### src/rtl/counter_pkg.sv
// Shared constants and encodings for the prescaled up/down counter.
package counter_pkg;

    localparam int     DEFAULT_WIDTH     = 24;
    localparam int     DEFAULT_DIV_WIDTH = 6;
    localparam longint DEFAULT_MODULUS   = longint'(1) << DEFAULT_WIDTH;

    typedef enum logic {
        DIR_DOWN = 1'b0,
        DIR_UP   = 1'b1
    } dir_e;

    typedef enum logic {
        MODE_ONE_SHOT = 1'b0,
        MODE_FREE_RUN = 1'b1
    } mode_e;

endpackage

### src/rtl/tick_prescaler.sv
// Programmable divider: asserts adv for one cycle every divideby enabled clocks.
module tick_prescaler
    import counter_pkg::*;
#(
    parameter int DIV_WIDTH = DEFAULT_DIV_WIDTH
) (
    input  logic                 clk,
    input  logic                 reset,
    input  logic                 enable,
    input  logic                 clear,
    input  logic [DIV_WIDTH-1:0] divideby,
    output logic                 adv
);

    logic [DIV_WIDTH-1:0] phase_q;
    logic [DIV_WIDTH-1:0] phase_d;
    logic                 running;

    always_comb begin
        running = enable && (divideby != '0) && !clear;
        // ">=" rather than "==" so a divisor lowered mid-count still recovers at once.
        adv     = running && (phase_q >= divideby - DIV_WIDTH'(1));
        phase_d = phase_q;
        if (clear) begin
            phase_d = '0;
        end else if (running) begin
            phase_d = adv ? '0 : phase_q + DIV_WIDTH'(1);
        end
    end

    always_ff @(posedge clk) begin
        if (reset) begin
            phase_q <= '0;
        end else begin
            phase_q <= phase_d;
        end
    end

endmodule

### src/rtl/prescaled_updown_counter.sv
// Modulo-N up/down counter advanced by a programmable prescaler, with
// free-running or one-shot (saturating, sticky done) behaviour and synchronous load.
module prescaled_updown_counter
    import counter_pkg::*;
#(
    parameter int     WIDTH     = DEFAULT_WIDTH,
    parameter int     DIV_WIDTH = DEFAULT_DIV_WIDTH,
    parameter longint MODULUS   = DEFAULT_MODULUS
) (
    input  logic                 MAX10_CLK1_50,
    input  logic                 reset,
    input  logic [DIV_WIDTH-1:0] divideby,
    input  logic                 enable,
    input  logic                 up,
    input  logic                 free_run,
    input  logic                 load,
    input  logic [WIDTH-1:0]     load_value,
    output logic [WIDTH-1:0]     count,
    output logic                 tick,
    output logic                 done,
    output logic                 div_zero
);

    localparam logic [WIDTH-1:0] TERMINAL_UP = WIDTH'(MODULUS - 1);

    logic [WIDTH-1:0] count_q, count_d;
    logic             tick_q, tick_d;
    logic             done_q, done_d;
    logic             free_run_q, free_run_d;
    logic             adv;
    logic [WIDTH-1:0] load_wrapped;
    dir_e             dir;
    mode_e            mode;

    tick_prescaler #(
        .DIV_WIDTH (DIV_WIDTH)
    ) u_prescaler (
        .clk      (MAX10_CLK1_50),
        .reset    (reset),
        .enable   (enable),
        .clear    (load),
        .divideby (divideby),
        .adv      (adv)
    );

    // A full-range modulus needs no reduction; otherwise fold the load value into range.
    generate
        if (MODULUS == (longint'(1) << WIDTH)) begin : g_full_range
            assign load_wrapped = load_value;
        end else begin : g_partial_range
            localparam logic [WIDTH:0] MOD_EXT = (WIDTH+1)'(MODULUS);
            assign load_wrapped = WIDTH'({1'b0, load_value} % MOD_EXT);
        end
    endgenerate

    assign dir  = dir_e'(up);
    assign mode = mode_e'(free_run);

    always_comb begin
        count_d    = count_q;
        done_d     = done_q;
        tick_d     = adv;
        free_run_d = free_run;
        if (load) begin
            count_d = load_wrapped;
            done_d  = 1'b0;
            tick_d  = 1'b0;
        end else begin
            if (adv && !done_q) begin
                if (dir == DIR_UP) begin
                    if (count_q == TERMINAL_UP) begin
                        if (mode == MODE_FREE_RUN) count_d = '0;
                        else                       done_d  = 1'b1;
                    end else begin
                        count_d = count_q + WIDTH'(1);
                    end
                end else begin
                    if (count_q == '0) begin
                        if (mode == MODE_FREE_RUN) count_d = TERMINAL_UP;
                        else                       done_d  = 1'b1;
                    end else begin
                        count_d = count_q - WIDTH'(1);
                    end
                end
            end
            // Switching into free-run releases a saturated one-shot, even while disabled.
            if (free_run && !free_run_q) done_d = 1'b0;
        end
    end

    always_ff @(posedge MAX10_CLK1_50) begin
        if (reset) begin
            count_q    <= '0;
            tick_q     <= 1'b0;
            done_q     <= 1'b0;
            free_run_q <= 1'b0;
        end else begin
            count_q    <= count_d;
            tick_q     <= tick_d;
            done_q     <= done_d;
            free_run_q <= free_run_d;
        end
    end

    assign count    = count_q;
    assign tick     = tick_q;
    assign done     = done_q;
    assign div_zero = (divideby == '0);

endmodule

### config.mk
export PLATFORM = asap7
export DESIGN_NAME = prescaled_updown_counter
export DESIGN_NICKNAME = d
export VERILOG_FILES = /design/src/rtl/counter_pkg.sv /design/src/rtl/tick_prescaler.sv /design/src/rtl/prescaled_updown_counter.sv
export SDC_FILE = /design/constraint.sdc
export NUM_CORES = 1
export LEC_CHECK = 0
export ABC_AREA = 0
export BUFFER_PORTS_ARGS = -buffer_cell BUFx2_ASAP7_75t_R
export CAP_MARGIN = 20
export CELL_PAD_IN_SITES_DETAIL_PLACEMENT = 1
export CELL_PAD_IN_SITES_GLOBAL_PLACEMENT = 2
export CORE_ASPECT_RATIO = 1.25
export CORE_MARGIN = 1.2
export CORE_UTILIZATION = 35
export CORNER = TC
export DETAILED_ROUTE_END_ITERATION = 6
export PLACE_DENSITY = 0.95
export SYNTH_ARGS = -nofsm -noshare
export SYNTH_HDL_FRONTEND = slang
export SYNTH_SLANG_ARGS = --single-unit
### constraint.sdc
# times in ps, capacitances in fF
create_clock -name MAX10_CLK1_50 -period 930 [get_ports MAX10_CLK1_50]
set_input_delay 46.5 -clock MAX10_CLK1_50 [delete_from_list [all_inputs] [get_ports MAX10_CLK1_50]]
set_output_delay 46.5 -clock MAX10_CLK1_50 [all_outputs]
set_load 0.5 [all_outputs]
### After elaboration in Yosys (flattened, before gate mapping)

Cells that the tools add are included.

* add/sub/neg operators: 4
* reduce and logical (&&, ||, !) cells: 17
* multiply operators: 0
* multiplexer cells: 12
* divide/modulo/power cells: 0
* eq/ne operators: 4
* shift-type cells: 0
* bitwise gates (word level): 0
* order comparisons: 1

Operator list (count)
* two-way mux 24 bit: 7
* adder 24 x 1 -> 24 bit (second input constant): 1
* == test 24 bit (second input constant): 1
* logical NOT 24 bit: 1
* subtractor 24 x 1 -> 24 bit (second input constant): 1
* inequality test 4 bit (second input constant): 2
* adder 6 x 1 -> 6 bit (second input constant): 1
* greater-or-equal comparator 6 bit: 1
* logical NOT 6 bit: 1
* two-way mux 6 bit: 1
* AND reduction 3 bit: 2
* nonzero test 6 bit: 1
* subtractor 6 x 1 -> 6 bit (second input constant): 1
* logical AND 1 bit: 5
* two-way mux 1 bit: 4
* nonzero test 2 bit: 2
* logical NOT 1 bit: 3
* OR reduction 3 bit: 1
* inequality test 2 x 1 -> 1 bit (second input constant): 1
* OR reduction 2 bit: 1

* logic and storage cells: 43
* register bits: 33
* output and inout port bits: 27
* memory bits (writable): 0
* bits in read-only memories: 0
* latch bits: 0
* input port bits: 36
* memories: 0

### Depth between registers and ports, before layout

* depth in word-level cells: 7
* depth in mapped cells: 10
* depth with buffers taken out: 7

### Cells and area by module

Synthesis repeated with hierarchy kept, for this count alone.

* cells, all modules: 370
* area, all modules: 41.932 um2

By module, submodules not included
* prescaled_updown_counter: instances 1, seq. area each 7.873 um2, area each 34.992 um2, cells an instance 313
* tick_prescaler: instances 1, seq. area each 1.750 um2, area each 6.940 um2, cells an instance 57

### Least setup slack after synthesis

Ideal clock, no wire load.

* path type: reg-to-reg
* start point: register count_q[6], in the netlist count[6]
* end point: register count_q[22], in the netlist count[22]
* library setup time: 21.4 ps
* stages on the path, launching flop included: 9
* clock period less this slack: 353.7 ps
* path slack: 576.3 ps
* data required time: 908.6 ps
* path buffers: 1
* data arrival time: 332.3 ps
* path through: DFFHQNx1 OR5x1 OR4x1 OA33x2 OAI21x1 AOI21x1 BUFx6f OR4x1 NAND3x1

* longest elaborated chain between the ends: 5
* elaborated cells on any way between the ends: 12
* those cells by class: add/sub: 2; eq/ne: 3; mux: 5; reduce/logical: 2

Ends and longest elaborated chain
* from (decl): RTL line prescaled_updown_counter.sv:26 `logic [WIDTH-1:0] count_q, count_d;`
* from (signal assigned): RTL line prescaled_updown_counter.sv:98 `count_q <= count_d;`
* subtractor 24 x 1 -> 24 bit, or another cell as far along: RTL line prescaled_updown_counter.sv:82 `count_d = count_q - WIDTH'(1);`
* two-way mux 24 bit (on tied branches): RTL line prescaled_updown_counter.sv:78, prescaled_updown_counter.sv:71
* two-way mux 24 bit: RTL line prescaled_updown_counter.sv:70 `if (dir == DIR_UP) begin`
* two-way mux 24 bit: RTL line prescaled_updown_counter.sv:69 `if (adv && !done_q) begin`
* two-way mux 24 bit: RTL line prescaled_updown_counter.sv:64 `if (load) begin`

Parallel ways exist; a longest one is shown, timed or not. The select of a mux whose other input is x is not followed.
A chain may end at the register's enable or synchronous reset.

### Final worst setup path

* start point: input port load
* end point: register count_q[19], in the netlist count[19]

* longest elaborated chain between the ends: 6
* elaborated cells on any way between the ends: 9
* those cells by class: eq/ne: 2; mux: 1; reduce/logical: 6

Ends and longest elaborated chain
* from (decl): RTL line prescaled_updown_counter.sv:16 `input logic load,`
* logical NOT 1 bit: RTL line tick_prescaler.sv:20 `running = enable && (divideby != '0) && !clear;`
* logical AND 1 bit: RTL line tick_prescaler.sv:20
* logical AND 1 bit: RTL line tick_prescaler.sv:22 `adv = running && (phase_q >= divideby - DIV_WIDTH'(1));`
* logical AND 1 bit: RTL line prescaled_updown_counter.sv:69
* nonzero test 2 bit (no source line)
* AND reduction 3 bit (no source line)

Parallel ways exist; a longest one is shown, timed or not.

==> flow_metrics.py <==
metrics = {
    "critical_path": {
        "critPathKind": "input pin to flip-flop",
        "path_max_fanout": 41,
        "r2r_cells": 8,
        "cp.required_ps": 980,
        "worst_setup_path_end_kind": "flip-flop",
        "rrSetupSlack_ps": 523,
        "arrival_ps": 528,
        "crit_path_start_kind": "input pin",
        "reg2reg_to": "count[19]",
        "reg2reg_from": "count[3]",
    },
    "timing": {
        "finalHoldViolCount": 0,
        "fin_crit_sh_pct": 51.4,
        "drv_slew": 0,
        "rsz0062_at_grt": "false",
        "min_period_ps": 478,
        "setup_tns_ps": 0,
        "fin_worst_skew_ps": 3.34,
        "finalWorstSetupSlack_ps": 452,
        "timing.hold.ws_ps": 10.1,
        "timing.fmax_ghz": 2.09,
        "setup_viol": 0,
        "tightest_slew_ps": 215,
        "relSlewSlack_pct": 32.7,
    },
    "final_layout": {
        "final_cell_mix": "63 x BUFx2, 41 x INVx1, 41 x OR3x1",
        "nets": 447,
        "layout.cells.most_common": "BUFx2",
        "antennaDiodeCount": 0,
        "multi_input_area_um2": 27.6,
        "drive_above_1_share_pct": 29.4,
        "seq_area_um2": 9.62,
        "syn_to_final_growth_pct": 14.0,
        "layoutNonFillerInstCount": 500,
        "num-fill-cells": 791,
    },
    "pwr": {
        "combPwrFrac_pct": 27.3,
        "ir_drop_v": 0.000783,
        "p_sw_share_pct": 32.6,
        "leakagePower_nw": 39.2,
        "internal_power_uw": 71.8,
        "p_sw_uw": 34.7,
        "seqPwrFrac_pct": 45.9,
        "power_density_nw_per_um2": 2270,
        "clkPwrFrac_pct": 26.8,
    },
    "global_route": {
        "grt-ovfl-total": 0,
        "use_m3_pct": 15.1,
        "grt_usage_pct": 7.19,
        "m4_usage_pct": 2.15,
        "grt_first_pass_wirelength_mm": 1.67,
        "grt_pass1_vias": 3524,
        "grt_busiest_layer": "M3",
        "grt_max_degree": 42,
        "m2_usage_pct": 14.8,
    },
    "logic_synthesis": {
        "syn-num-nets": 403,
        "synthArstFlopShare_pct": 0,
        "ys.flop_type": "DFFHQNx1",
        "ys_types": 36,
        "syn_inst": 367,
        "postSynthAreaPerCell_um2": 0.112,
        "syn-cell-area_um2": 41.2,
        "ys_seq_area_share_pct": 23.3,
        "yosysWarnings": 1,
        "ys_ff_latch": 33,
    },
    "floorplan": {
        "io_pins": 63,
        "num_rows": 44,
        "fp.dieArea_um2": 176,
        "die_h_um": 14.5,
        "start_util_pct": 36.1,
        "core-area_um2": 114,
        "die_width_um": 12.1,
    },
    "clocking": {
        "cts_inserted_buffers": 5,
        "clock-root-buffer": "BUFx4",
        "cts-resized-gates": 0,
        "clock_latency_ps": 56,
        "ctsLongestPathBuffers": 2,
        "htreeDepth": 2,
        "clk_pin_slew_worst_paths_ps": 22,
        "cts_setup_buffers": 0,
        "cts_sinks": 33,
        "cts_tree": "built",
        "cts_hold_buf": 0,
    },
    "worst_hold_path": {
        "hold_depth": 2,
        "min_to": "done",
        "hp-start": "free_run",
        "hp-class": "input pin to flip-flop",
    },
    "run": {
        "cap_viol_max_count": 0,
    },
    "detailed_routing": {
        "wl_mm": 1.04,
        "ant_nets": 0,
        "routedWlPerCell_um": 2.08,
        "drc_errors": 0,
        "drt_iter0_drc": 81,
        "via_per_inst": 7.17,
        "first_pass_iters": 4,
        "vias": 3583,
    },
    "placed_design": {
        "dp.cells": 492,
        "place.gp.congestion": 0.600,
        "place_ws_ps": 402,
        "portBuffers": 62,
        "hpwl_um": 778,
    },
    "outcome": {
        "status": "finished clean",
    },
}
routing by layer:
layer  vias to the layer above  wire (µm)
M7                           -          0
M5                           0         43
M6                           0          0
M1                        1414          -
M4                          42         80
M3                         184        530
M2                        1943        384
logic make-up after synthesis:
group           after synthesis  share of synthesized area, %
simple gates                197                          45.7
buf+inv                      67                          9.59
xor+xnor                     11                          4.28
flops                        33                          23.3
compound gates               59                          17.1
critical path, cell delays in order:
cell and delay (ps):
BUFx2 74, INVx1 118, OA211x2 92, AND3x1 25
OAI21x1 11, AOI21x1 11, BUFx3 48, OA211x2 62
OA31x2 25
worst max path at each step:
| stage | startpoint | to | slack, ps | cells after the start |
|---|---|---|---|---|
| after global placement | load | count[19] | 412 | 9 |
| after CTS | load | count[19] | 460 | 9 |
| final | load | count[19] | 452 | 9 |
| after global routing | load | count[19] | 437 | 9 |
| after detailed placement | load | count[19] | 402 | 9 |
| after floorplan | count[6] | count[22] | 576 | 8 |
per-stage QoR:
| step | power (mW) | utilization, % | instance area [µm²] |
|---|---|---|---|
| final | 0.107 | 41.2 | 47.0 |
| after global routing | 0.110 | 41.2 | 47.0 |
| after CTS | 0.107 | 41.2 | 47.0 |
| after detailed placement | 0.0796 | 40.5 | 46.2 |
| after global placement | 0.0792 | 40.5 | 46.2 |
| after floorplan | 0.0727 | - | 41.2 |
cells in the mapped netlist, types with 4 or more instances:
library cell	count	area share, %
AND2x2	6	1.3
INVx1	41	4.4
AND4x1	12	3.0
OR3x1	41	8.7
NOR2x1	26	5.5
AO21x1	16	3.4
BUFx2	20	3.5
OR5x1	6	1.7
OAI22x1	4	1.4
OA21x2	10	2.5
OAI21x1	4	1.1
OR2x2	9	1.9
NAND3x1	7	2.7
AND5x1	12	3.4
AND3x1	37	7.9
NAND2x1	22	4.7
XNOR2x2	9	3.5
OA211x2	6	1.7
OR4x1	17	4.2
DFFHQNx1	33	23
registers in the layout, summed over array words and instances (netlist names):
name                 cells
tick                     1
count                   24
done                     1
free_run_q               1
u_prescaler.phase_q      6
power by group through the flow:
stage / combinational (mW) / clock [mW] / sequential, mW
5_1_grt: 0.0306 / 0.0301 / 0.0491
3_5_place_dp: 0.0291 / 0 / 0.0505
6_report: 0.0291 / 0.0285 / 0.0489
4_1_cts: 0.0293 / 0.0288 / 0.0489
3_3_place_gp: 0.0288 / 0 / 0.0504
2_1_floorplan: 0.0237 / 0 / 0.0490
final cells by class:
type,instances,share of cell area [%]
repair buffers,63,9.80
flip-flops and latches,33,20.5
inverters,41,3.82
well taps,88,5.46
clock buffers,7,1.49
multi-input cells,267,58.8
clock inverters,1,0.155
Note: power is estimated with default switching activity, not from simulation.
